==> src/rtl/sys_bus_pkg.sv <==
// Shared types and helpers for the data-side bus controller.
package sys_bus_pkg;

   // Controller sequencing states
   typedef enum logic [1:0] {
      IDLE   = 2'd0,
      ACCESS = 2'd1,
      RESP   = 2'd2
   } state_t;

   // Kind of completion reported back to the CPU
   typedef logic [1:0] err_kind_t;

   localparam err_kind_t ERR_NONE    = 2'd0;
   localparam err_kind_t ERR_DECODE  = 2'd1;
   localparam err_kind_t ERR_TIMEOUT = 2'd2;

   // Width needed to hold a decoded slave index (at least one bit)
   function automatic int slv_idx_w(input int num_slv);
      return (num_slv > 1) ? $clog2(num_slv) : 1;
   endfunction

endpackage

==> src/rtl/bus_wdt.sv <==
// Clearable wait-state counter; flags when an access has used its last allowed cycle.
module bus_wdt #(
   parameter int TIMEOUT = 64
) (
   input  logic clk,
   input  logic rst_n,
   input  logic clr,
   input  logic inc,
   output logic expire
);

   localparam int CNT_W = $clog2(TIMEOUT);

   logic [CNT_W-1:0] cnt_reg;

   // Count ACCESS cycles without ready; clear whenever no access is in flight
   always_ff @(posedge clk or negedge rst_n) begin
      if (!rst_n) begin
         cnt_reg <= '0;
      end else if (clr) begin
         cnt_reg <= '0;
      end else if (inc) begin
         cnt_reg <= cnt_reg + 1'b1;
      end
   end

   // The counter reads TIMEOUT-1 during the final permitted ACCESS cycle
   assign expire = (cnt_reg == CNT_W'(TIMEOUT - 1));

endmodule

==> src/rtl/sys_bus_ctrl.sv <==
// Registered CPU data-port bus controller: decodes the slave from the upper
// address bits, waits for the selected slave's ready, and returns a one-cycle
// completion with read data or an error (decode miss or timeout).
module sys_bus_ctrl
   import sys_bus_pkg::*;
#(
   parameter int NUM_SLV = 4,
   parameter int ADDR_W  = 32,
   parameter int DATA_W  = 32,
   parameter int SEL_LSB = 28,
   parameter int TIMEOUT = 64
) (
   input  logic                      clk,
   input  logic                      rst_n,
   input  logic                      m_valid,
   input  logic [ADDR_W-1:0]         m_addr,
   input  logic [DATA_W-1:0]         m_wdata,
   input  logic                      m_wen,
   input  logic [DATA_W/8-1:0]       m_wstrb,
   output logic                      m_good,
   output logic [DATA_W-1:0]         m_rdata,
   output logic                      m_err,
   output logic [NUM_SLV-1:0]        s_sel,
   output logic [ADDR_W-1:0]         s_addr,
   output logic [DATA_W-1:0]         s_wdata,
   output logic                      s_wen,
   output logic [DATA_W/8-1:0]       s_wstrb,
   input  logic [NUM_SLV*DATA_W-1:0] s_rdata,
   input  logic [NUM_SLV-1:0]        s_ready,
   output logic [ADDR_W-1:0]         err_addr,
   output logic [7:0]                err_cnt
);

   localparam int IDX_W     = ADDR_W - SEL_LSB;
   localparam int SLV_IDX_W = slv_idx_w(NUM_SLV);

   state_t                  state_reg;
   state_t                  state_next;
   logic [SLV_IDX_W-1:0]    idx_reg;
   logic [IDX_W-1:0]        idx_in;
   logic                    decode_ok;
   logic [NUM_SLV-1:0]      sel_vec;
   logic [DATA_W-1:0]       rd_masked [NUM_SLV];
   logic [DATA_W-1:0]       rd_mux;
   logic                    ready_hit;
   logic                    expire;
   logic                    accept;
   logic                    decode_err;
   logic                    timeout_err;
   logic [ADDR_W-1:0]       s_addr_reg;
   logic [DATA_W-1:0]       s_wdata_reg;
   logic                    s_wen_reg;
   logic [DATA_W/8-1:0]     s_wstrb_reg;
   logic [DATA_W-1:0]       m_rdata_reg;
   err_kind_t               err_kind_reg;
   logic [ADDR_W-1:0]       err_addr_reg;
   logic [7:0]              err_cnt_reg;
   logic [7:0]              err_cnt_next;

   // Slave index field of the incoming address and its range check
   assign idx_in    = m_addr[ADDR_W-1:SEL_LSB];
   assign decode_ok = (32'(idx_in) < NUM_SLV);

   assign accept      = (state_reg == IDLE) && m_valid;
   assign decode_err  = accept && !decode_ok;
   assign timeout_err = (state_reg == ACCESS) && !ready_hit && expire;

   // Per-slave select decode and masked read-data slices
   generate
      for (genvar gi = 0; gi < NUM_SLV; gi++) begin : g_slv
         assign sel_vec[gi]   = (idx_reg == SLV_IDX_W'(gi));
         assign rd_masked[gi] = sel_vec[gi] ? s_rdata[gi*DATA_W +: DATA_W] : '0;
      end
   endgenerate

   // OR-combine the masked slices; at most one is non-zero
   always_comb begin
      rd_mux = '0;
      for (int i = 0; i < NUM_SLV; i++) begin
         rd_mux = rd_mux | rd_masked[i];
      end
   end

   // Only the selected slave's ready can complete the access
   assign ready_hit = |(s_ready & sel_vec);

   bus_wdt #(
      .TIMEOUT (TIMEOUT)
   ) u_wdt (
      .clk    (clk),
      .rst_n  (rst_n),
      .clr    (state_reg != ACCESS),
      .inc    ((state_reg == ACCESS) && !ready_hit),
      .expire (expire)
   );

   // State register
   always_ff @(posedge clk or negedge rst_n) begin
      if (!rst_n) begin
         state_reg <= IDLE;
      end else begin
         state_reg <= state_next;
      end
   end

   // Next-state logic; ready takes priority over the timeout
   always_comb begin
      state_next = state_reg;
      case (state_reg)
         IDLE: begin
            if (m_valid) begin
               state_next = decode_ok ? ACCESS : RESP;
            end
         end
         ACCESS: begin
            if (ready_hit || expire) begin
               state_next = RESP;
            end
         end
         RESP: begin
            state_next = IDLE;
         end
         default: begin
            state_next = IDLE;
         end
      endcase
   end

   // FSM-derived outputs
   always_comb begin
      m_good = (state_reg == RESP);
      m_err  = (err_kind_reg != ERR_NONE);
      s_sel  = (state_reg == ACCESS) ? sel_vec : '0;
   end

   // Saturating error counter increment
   always_comb begin
      err_cnt_next = (err_cnt_reg == 8'hFF) ? 8'hFF : err_cnt_reg + 8'd1;
   end

   // Request latch: captured once per accepted request and broadcast to slaves
   always_ff @(posedge clk or negedge rst_n) begin
      if (!rst_n) begin
         s_addr_reg  <= '0;
         s_wdata_reg <= '0;
         s_wen_reg   <= 1'b0;
         s_wstrb_reg <= '0;
         idx_reg     <= '0;
      end else if (accept) begin
         s_addr_reg  <= m_addr;
         s_wdata_reg <= m_wdata;
         s_wen_reg   <= m_wen;
         s_wstrb_reg <= m_wstrb;
         idx_reg     <= SLV_IDX_W'(idx_in);
      end
   end

   // Response and error bookkeeping registers
   always_ff @(posedge clk or negedge rst_n) begin
      if (!rst_n) begin
         m_rdata_reg  <= '0;
         err_kind_reg <= ERR_NONE;
         err_addr_reg <= '0;
         err_cnt_reg  <= '0;
      end else begin
         if (decode_err) begin
            m_rdata_reg  <= '0;
            err_kind_reg <= ERR_DECODE;
            err_addr_reg <= m_addr;
            err_cnt_reg  <= err_cnt_next;
         end else if (accept) begin
            err_kind_reg <= ERR_NONE;
         end else if ((state_reg == ACCESS) && ready_hit) begin
            m_rdata_reg  <= s_wen_reg ? '0 : rd_mux;
            err_kind_reg <= ERR_NONE;
         end else if (timeout_err) begin
            m_rdata_reg  <= '0;
            err_kind_reg <= ERR_TIMEOUT;
            err_addr_reg <= s_addr_reg;
            err_cnt_reg  <= err_cnt_next;
         end
      end
   end

   assign s_addr   = s_addr_reg;
   assign s_wdata  = s_wdata_reg;
   assign s_wen    = s_wen_reg;
   assign s_wstrb  = s_wstrb_reg;
   assign m_rdata  = m_rdata_reg;
   assign err_addr = err_addr_reg;
   assign err_cnt  = err_cnt_reg;

endmodule

==> config.mk <==
export PLATFORM = asap7
export DESIGN_NAME = sys_bus_ctrl
export DESIGN_NICKNAME = d
export VERILOG_FILES = /design/src/rtl/sys_bus_pkg.sv /design/src/rtl/bus_wdt.sv /design/src/rtl/sys_bus_ctrl.sv
export SDC_FILE = /design/constraint.sdc
export NUM_CORES = 1
export LEC_CHECK = 0
export ABC_AREA = 0
export BUFFER_PORTS_ARGS = -buffer_cell BUFx2_ASAP7_75t_R
export CAP_MARGIN = 20
export CORE_ASPECT_RATIO = 1.5
export CORE_MARGIN = 1
export CORE_UTILIZATION = 40
export CORNER = TC
export DETAILED_ROUTE_END_ITERATION = 10
export PLACE_DENSITY = 0.72
export REMOVE_ABC_BUFFERS = 1
export SLEW_MARGIN = 5
export SYNTH_ARGS = -nofsm -noshare
export SYNTH_HDL_FRONTEND = slang
export SYNTH_HIERARCHICAL = 1
export SYNTH_MINIMUM_KEEP_SIZE = 0
export SYNTH_SLANG_ARGS = --single-unit
==> constraint.sdc <==
# times in ps, capacitances in fF
create_clock -name clk -period 685 [get_ports clk]
set_input_delay 102.75 -clock clk [delete_from_list [all_inputs] [get_ports clk]]
set_output_delay 102.75 -clock clk [all_outputs]
set_load 2 [all_outputs]
# [After elaboration in Yosys (flattened, before gate mapping)]
# Cells that the tools add are included.
[op_classes] addsub=2 mul=0 div_mod_pow=0 n_lt_le_gt_ge=1 n_eq_ne=12 shifts=0 muxes=29 bitwise=4 reduce_logical=19
[op_table] operator="$mux W32" count=13
[op_table] operator="$or A32 B32 Y32" count=3
[op_table] operator="$mux W8" count=5
[op_table] operator="$mux W2" count=7
[op_table] operator="$mux W6" count=2
[op_table] operator="$add A8 B1 Y8 const B" count=1
[op_table] operator="$eq A8 B8 Y1 const B" count=1
[op_table] operator="$add A6 B1 Y6 const B" count=1
[op_table] operator="$eq A2 B2 Y1 const B" count=3
[op_table] operator="$eq A6 B6 Y1 const B" count=1
[op_table] operator="$ne A2 B1 Y1 const B" count=3
[op_table] operator="$reduce_bool A2 Y1" count=3
[op_table] operator="$logic_and A1 B1 Y1" count=5
[op_table] operator="$and A4 B4 Y4" count=1
[op_table] operator="$eq A2 B1 Y1 const B" count=2
[op_table] operator="$logic_not A2 Y1" count=2
[op_table] operator="$lt A4 B3 Y1 const B" count=1
[op_table] operator="$mux W4" count=1
[op_table] operator="$ne A2 B2 Y1 const B" count=2
[op_table] operator="$pmux W2 S2" count=1
[op_table] operator="$reduce_and A2 Y1" count=2
[op_table] operator="$reduce_bool A4 Y1" count=1
[op_table] operator="$reduce_or A4 Y1" count=1
[op_table] operator="$reduce_and A3 Y1" count=1
[op_table] operator="3 further kinds" count=4
[totals] ff_bits=153 latch_bits=0 ram_bits=0 mem_bits_ro=0 inputBits=204 out_inout_bits=147 elab_cells=78 memories=0

# [Depth between registers and ports, before layout]
# Gate-level depths: netlist (run 1).
[logic_depth] depth_word=10 mapped_depth=9 mapped_depth_nobuf=8

# [Cells and area by module]
# The synthesis (run 1) kept the hierarchy.
[by_module_without_submodules] mod="sys_bus_ctrl" n_inst=1 cells_per_inst=942 area_per_inst_um2=118.244 seq_area_each_um2=54.967
[by_module_without_submodules] mod="bus_wdt" n_inst=1 cells_per_inst=33 area_per_inst_um2=4.768 seq_area_each_um2=2.274

# [Worst setup path after synthesis (run 1)]
# Ideal clock, no wire load.
[synth_timing] kind="flip-flop to output port" from="register idx_reg[0]" to="output port s_sel[3]" arrival_time_ps=209.5 required_time_ps=582.2 path_slack_ps=372.8 path_stages_with_launch=7 path_buffers=4 path_cell_list="DFFASRHQNx1 > BUFx3 > BUFx3 > BUFx2 > BUFx2 > OR3x1 > INVx1"
[synth_via] elab_chain_cells=2
[synth_lines] element="start, declared" line="sys_bus_ctrl.sv:39" rtl="logic [SLV_IDX_W-1:0] idx_reg;"
[synth_lines] element="start signal, assigned" line="sys_bus_ctrl.sv:154" rtl="idx_reg <= SLV_IDX_W'(idx_in);"
[synth_lines] element="$eq A2 B2 Y1" line="sys_bus_ctrl.sv:71" rtl="assign sel_vec[gi] = (idx_reg == SLV_IDX_W'(gi));"
[synth_lines] element="$mux W4" line="sys_bus_ctrl.sv:133" rtl="s_sel = (state_reg == ACCESS) ? sel_vec : '0;"
[synth_lines] element="end, declared" line="sys_bus_ctrl.sv:23" rtl="output logic [NUM_SLV-1:0] s_sel,"
# Every way passes these cells.

# [Final worst setup path (run 1)]
[layout_timing] from="input port m_addr[31]" to="register m_rdata_reg[4] (netlist: m_rdata[4])"
[layout_via] elab_chain_cells=5 word_cells_on_any_way=7 cone_classes="order compare (1); eq/ne (1); mux (1); reduce/logical (4)"
[layout_lines] element="start, declared" line="sys_bus_ctrl.sv:16" rtl="input logic [ADDR_W-1:0] m_addr,"
[layout_lines] element="$lt A4 B3 Y1 *" line="sys_bus_ctrl.sv:62" rtl="assign decode_ok = (32'(idx_in) < NUM_SLV);"
[layout_lines] element="$logic_not A1 Y1 *" line="sys_bus_ctrl.sv:65" rtl="assign decode_err = accept && !decode_ok;"
[layout_lines] element="$logic_and A1 B1 Y1 *" line="sys_bus_ctrl.sv:65"
[layout_lines] element="$ne A2 B1 Y1 (no source line) / $reduce_bool A3 Y1 (equally long branches)"
[layout_lines] element="$reduce_and A2 Y1 (no source line)"
[layout_lines] element="end signal, assigned" line="sys_bus_ctrl.sv:174" rtl="m_rdata_reg <= s_wen_reg ? '0 : rd_mux;"
[layout_lines] element="end, declared" line="sys_bus_ctrl.sv:54" rtl="logic [DATA_W-1:0] m_rdata_reg;"
# Mark *: on every way between the ends. The rest lies on a longest branch, timed or not.
# A chain may end at the register's enable or synchronous reset.

==> results.cfg, run 1 <==
[synthesis]
yosysUniqueCellTypes = 30
ys_seq_area_frac = 0.4653
synth.avg_cell_area_sq_um = 0.1262
ys_warn_count = 33
syn_inst = 975
syn_area_sq_um = 123.0
synth_seq_cells = 151
synth_area_leaders = DFFASRHQNx1 47%, AO21x1 9.5%, INVx1 7.8%
synth_top_cell_area_share = 0.4653
synth_top_area_cell = DFFASRHQNx1

[place]
portBuffers = 350
place_inst = 1574
dp_hpwl_um = 2294
globalplace.congestion = 0.5778
pre_cts_ws_ps = 166.1

[timing]
fin_ws_ps = 239.7
finalHoldViolations = 0
fmax_ghz = 2.246
slew_headroom = 0.1555
period_minus_slack_ps = 445.3
holdWs_ps = 41.43
setup_viol = 0
slew_violations = 0
tightest_slew_ps = 270.3
fin_skew_ps = 7.279
period_share = 0.6500
rsz0062_at_grt = no

[global_routing]
grt_pass1_wl_um = 4820
grt_start_max_net_pins = 97
grt_pass1_vias = 9503
gr-total-overflow = 0
track_usage = 0.09754

[critical_path]
crit_type = in -> reg
start_kind = input pin
worstPathRequired_ps = 751
arrival_ps = 511
cp-end-kind = register
crit_fanout = 41

[run_status]
status = completed

[layout]
diodes = 0
stdcell_count = 1606
final_net_count = 1639
drive_gt1_frac = 0.3812
postLayoutCoreUtil = 0.5344
syn_to_final_growth_pct = 32.10

[pwr]
ir_drop_mv = 2.672
clockPowerShare = 0.243
leakage_uw = 0.1126
power_density_nw_per_um2 = 8100
switching_share = 0.3553
p_int_uw = 848.4
seq_power_share = 0.310
power.net_switching_uw = 467.7
pwr-share-comb = 0.447
power.total_uw = 1316

[clock_network]
clockBufferDepth = 2
cts_resized = 0
tritoncts = done
ctsRootBufferMaster = BUFx8
clock_sinks = 151
clkLatencyLatePin_ps = 82
numCtsBuffers = 17
cts_hold_buf = 0
post-cts-setup-buffers = 0
clk_pin_slew_ps = 13
h-tree-depth = 4

[die]
die-area_sq_um = 383.1
die_h_um = 23.48
row_count = 79
io_pins = 351
core-area_sq_um = 304.1
start_util = 0.4045
die_x_um = 16.32

[route]
wl_per_cell_um = 1.908
final_antenna_net_count = 0
vias_per_cell = 6.191
dr.pass1.iters = 4
vias = 9943
drc = 0
wl_um = 3064
drt_iter0_drc = 185

[min_path]
hold_class = in -> reg

[job]
drv_cap = 0
## power by group through the flow
| stage | Sequential, uW | Clock (uW) | Combinational [uW] |
|---|---|---|---|
| 2_1_floorplan | 427 | 0 | 424 |
| 3_3_place_gp | 412 | 0 | 586 |
| 3_5_place_dp | 414 | 0 | 590 |
| 4_1_cts | 409 | 324 | 592 |
| 5_1_grt | 414 | 332 | 621 |
| 6_report | 409 | 320 | 588 |
## logic make-up (layout without fill, tap and decap cells)
family | after synthesis | in the layout | share of synthesized area
compound gates | 260 | 260 | 0.2136
other cells | 2 | 151 | 0.0007112
xor+xnor | 1 | 1 | 0.001304
flops | 151 | 151 | 0.4653
simple gates | 274 | 274 | 0.1977
buf+inv | 287 | 611 | 0.1214
## synth_stat cells
master / count
TIEHIx1: 2
BUFx2: 59
XNOR2x2: 1
AOI21x1: 3
AO32x1: 32
AO221x1: 1
INVx2: 1
OR3x1: 36
AO21x1: 134
OA22x2: 5
OA21x2: 37
INVx4: 1
OAI21x1: 2
NAND2x1: 40
AND3x1: 37
INVx1: 219
BUFx3: 2
AND5x1: 1
OR4x1: 3
NAND3x1: 1
OR2x2: 36
BUFx6f: 5
NOR2x1: 79
AOI211x1: 2
DFFASRHQNx1: 151
OA211x2: 43
AND2x2: 37
OR5x1: 2
OA31x2: 1
NOR3x1: 2
## metrics by stage
stage / instance area, sq um / setup TNS, ps
floorplan: 124.3 / -25519
global placement: 155.4 / 0
detailed placement: 155.4 / 0
CTS: 162.5 / 0
global route: 162.5 / 0
finish: 162.5 / 0
## worst max-delay path: stages
cell and delay, ps:
BUFx2 19, OR2x2 69, AND2x2 102, NOR2x1 121, AO32x1 66
## final timing paths
check                                              start                  endpoint  slack, ps  cells after the start
worst max-delay path                          m_addr[31]    m_rdata[4]$_DFFE_PN0P_        240                      5
worst max register to register    s_addr[29]$_DFFE_PN0P_    m_rdata[4]$_DFFE_PN0P_        244                      6
min in group asynchronous                          rst_n         s_wen$_DFFE_PN0P_         48                      1
max in group asynchronous                          rst_n   s_wdata[27]$_DFFE_PN0P_        480                      2
worst min register to register  err_addr[31]$_DFFE_PN0P_  err_addr[31]$_DFFE_PN0P_         59                      1
worst min-delay path                          m_wdata[1]    s_wdata[1]$_DFFE_PN0P_         41                      2
## cell type report
| cell class | instances | area [sq um] |
|---|---|---|
| flip-flops and latches | 151 | 57.24 |
| fillers | 1642 | 141.6 |
| well taps | 158 | 4.607 |
| repair buffers | 358 | 26.42 |
| clock buffers | 24 | 6.415 |
| inverters | 221 | 9.725 |
| tie cells | 151 | 6.605 |
| multi-input cells | 535 | 50.75 |
| clock inverters | 8 | 0.7290 |
## layer usage
layer / track usage / wire, um / vias to the layer above
M2: 0.1975 / 1042 / 5180
M6: 0 / 0 / 0
M1: - / - / 3884
M3: 0.1860 / 1409 / 710
M5: 0.04446 / 189 / 0
M4: 0.05648 / 423 / 169
M7: 0 / 0 / -
## layout by cell type, fill, tap and decap left out
| cell type | instances |
|---|---|
| NAND3x1 | 1 |
| INVx6 | 1 |
| AOI21x1 | 3 |
| INVx5 | 1 |
| AO32x1 | 32 |
| BUFx3 | 5 |
| AOI211x1 | 2 |
| BUFx10 | 3 |
| BUFx2 | 351 |
| AND3x1 | 37 |
| BUFx16f | 16 |
| BUFx6f | 3 |
| BUFx8 | 3 |
| OA21x2 | 37 |
| AND5x1 | 1 |
| INVx3 | 1 |
| INVx4 | 6 |
| OA22x2 | 5 |
| OAI21x1 | 2 |
| OA31x2 | 1 |
| OR5x1 | 2 |
| OA211x2 | 43 |
| XNOR2x2 | 1 |
| OR4x1 | 3 |
| AO21x1 | 134 |
| TIEHIx1 | 151 |
| AO221x1 | 1 |
| OR2x2 | 36 |
| BUFx4 | 1 |
| DFFASRHQNx1 | 151 |
| OR3x1 | 36 |
| NAND2x1 | 40 |
| NOR2x1 | 79 |
| NOR3x1 | 2 |
| INVx2 | 1 |
| INVx1 | 219 |
| AND2x2 | 37 |
Power figures use the tool's default switching activity.
==> run 2: changes to the inputs <==
--- a/config.mk
+++ b/config.mk
@@ -13,7 +13,7 @@
 export CORE_UTILIZATION = 40
 export CORNER = TC
 export DETAILED_ROUTE_END_ITERATION = 10
-export PLACE_DENSITY = 0.72
+export PLACE_DENSITY = 0.75
 export REMOVE_ABC_BUFFERS = 1
 export SLEW_MARGIN = 5
 export SYNTH_ARGS = -nofsm -noshare
==> constraint.sdc (replaced) <==
# times in ps, capacitances in fF
create_clock -name clk -period 390 [get_ports clk]
set_input_delay 58.5 -clock clk [delete_from_list [all_inputs] [get_ports clk]]
set_output_delay 58.5 -clock clk [all_outputs]
set_load 2 [all_outputs]
==> run 2 against run 1 <==
  * Utilization is 2.0 points higher
  * Hold slack worse by 37 ps
  * Worst setup slack worse by 210 ps
  * Register-to-register slack worse by 210 ps
  * Sequential share of layout area is 1.2 points lower
  * Non-clock buffer count is 77 higher
  * Largest power group unchanged
  * Via count is 3.9% higher
  * First-iteration DRC count is 42% higher
  * Design area is 3.7% higher
  * Sequential power is 75% higher
  * Global-route usage is 0.30 points higher
  * Largest cell class unchanged
  * Critical path depth is 1 higher
==> results.cfg, run 2 (synthesis results as in run 1) <==
[route]
wl_um = 3139
dr.pass1.iters = 4
wl_per_cell_um = 1.865
wl_m3_um = 1525
vias = 10330
dr_wl_m4_um = 459
vias_per_cell = 6.140
final_antenna_net_count = 0
drc = 0
drt_iter0_drc = 262
wl_m2_um = 986

[job]
drv_cap = 0

[timing]
tightest_slew_ps = 233.4
finalHoldViolations = 0
fmax_ghz = 2.751
period_minus_slack_ps = 363.6
slew_headroom = 0.2707
rsz0062_at_grt = no
fin_skew_ps = 6.324
period_share = 0.9322
slew_violations = 0
fin_ws_ps = 26.44
setup_viol = 0

[layout]
layout_commonest_cell = BUFx2
multi_input_area_sq_um = 50.75
seq_area_sq_um = 57.24
stdcell_count = 1683
final_net_count = 1716
syn_to_final_growth_pct = 36.94
diodes = 0
drive_gt1_frac = 0.4125
fillers = 1587
mostFrequentLayoutCells = 411 x BUFx2, 219 x INVx1, 151 x DFFASRHQNx1, 151 x TIEHIx1, 134 x AO21x1

[clock_network]
clk_pin_slew_ps = 13
cts_hold_buf = 56
clkLatencyLatePin_ps = 79
h-tree-depth = 4
cts_resized = 0
ctsRootBufferMaster = BUFx8
post-cts-setup-buffers = 0
numCtsBuffers = 17
clock_sinks = 151
clockBufferDepth = 2
tritoncts = done

[die]
io_pins = 351
die-area_sq_um = 383.1
core-area_sq_um = 304.1
row_count = 79
start_util = 0.4045
die_h_um = 23.48
die_x_um = 16.32

[global_routing]
grt_pass1_wl_um = 4973
track_usage = 0.1005
grt_start_max_net_pins = 81
gr-total-overflow = 0
grt_pass1_vias = 9972

[run_status]
status = completed

[critical_path]
arrival_ps = 305
r2r_cells = 9
worstPathRequired_ps = 332
cp-end-kind = output port
r2r-start = u_wdt/cnt_reg[3]$_DFFE_PN0P_
crit_type = reg -> out
timing.rr.end = m_rdata[18]$_DFFE_PN0P_
rrSetupSlack_ps = 36
crit_end = s_sel[3]
critPathLaunch = state_reg[0]$_DFFE_PN0P_
crit_fanout = 7
start_kind = register

[place]
dp_hpwl_um = 2362
globalplace.congestion = 0.5718
pre_cts_ws_ps = 48.31
portBuffers = 350
place_inst = 1592

[pwr]
p_int_uw = 1490
ir_drop_mv = 4.540
power.total_uw = 2320
seq_power_share = 0.308
clockPowerShare = 0.235
pwr-share-comb = 0.457
switching_share = 0.3577
power.net_switching_uw = 829.9
power_density_nw_per_um2 = 13770
leakage_uw = 0.1188

[min_path]
hold_class = in -> reg
run 2: changes by cell type in the layout (fill, tap and decap cells not counted), moves of 2 or more:
cell   delta
BUFx3    +17
BUFx8     -2
INVx3     +2
BUFx2    +60
run 2: worst min path at each step:
stage                                   startpoint  slack (ps)  cells past startpoint                       end
after floorplan                              rst_n          37                      0   err_addr[0]$_DFFE_PN0P_
after global placement    err_addr[31]$_DFFE_PN0P_          58                      1  err_addr[31]$_DFFE_PN0P_
after detailed placement  err_addr[31]$_DFFE_PN0P_          59                      1  err_addr[31]$_DFFE_PN0P_
after CTS                                m_addr[8]        0.06                      2     s_addr[8]$_DFFE_PN0P_
after global routing                    m_wdata[8]         0.1                      2    s_wdata[8]$_DFFE_PN0P_
final                                   m_addr[25]           4                      2    s_addr[25]$_DFFE_PN0P_
run 2: power by group through the flow:
| stage | registers, uW | logic, uW | clock network [uW] |
|---|---|---|---|
| finish | 714 | 1060 | 545 |
| CTS | 715 | 1070 | 551 |
| global placement | 719 | 1050 | 0 |
| detailed placement | 722 | 1050 | 0 |
| floorplan | 751 | 744 | 0 |
| global route | 723 | 1120 | 567 |
run 2: final cells by class:
type | instances | area share
clock buffers | 23 | 0.03644
flip-flops and latches | 151 | 0.3398
clock inverters | 9 | 0.005799
multi-input cells | 535 | 0.3013
well taps | 158 | 0.02735
repair buffers | 435 | 0.1924
tie cells | 151 | 0.03921
inverters | 221 | 0.05773
run 2: metal layers:
metal,up-vias,global-route usage,part of all wire
M4,170,0.05679,0.15
M2,5376,0.1971,0.31
M1,4038,-,-
M5,0,0.03802,0.053
M7,-,0,0
M6,0,0,0
M3,749,0.2039,0.49
run 2: worst max-delay path, cell delays in order (launching register included):
cell	delay [ps]
DFFASRHQNx1	72
INVx1	18
AND2x2	32
INVx1	36
OR3x1	37
INVx1	9
BUFx2	21
run 2: stage by stage:
step | TNS, ps | instance area, sq um | hold slack (ps) | util
after global routing | 0 | 168.5 | 0.1228 | 0.5540
after detailed placement | 0 | 157.0 | 58.88 | 0.5164
after floorplan | -65460 | 124.3 | 37.34 | -
final | 0 | 168.5 | 4.088 | 0.5540
after CTS | 0 | 168.2 | 0.06428 | 0.5533
after global placement | 0 | 157.0 | 58.47 | 0.5164
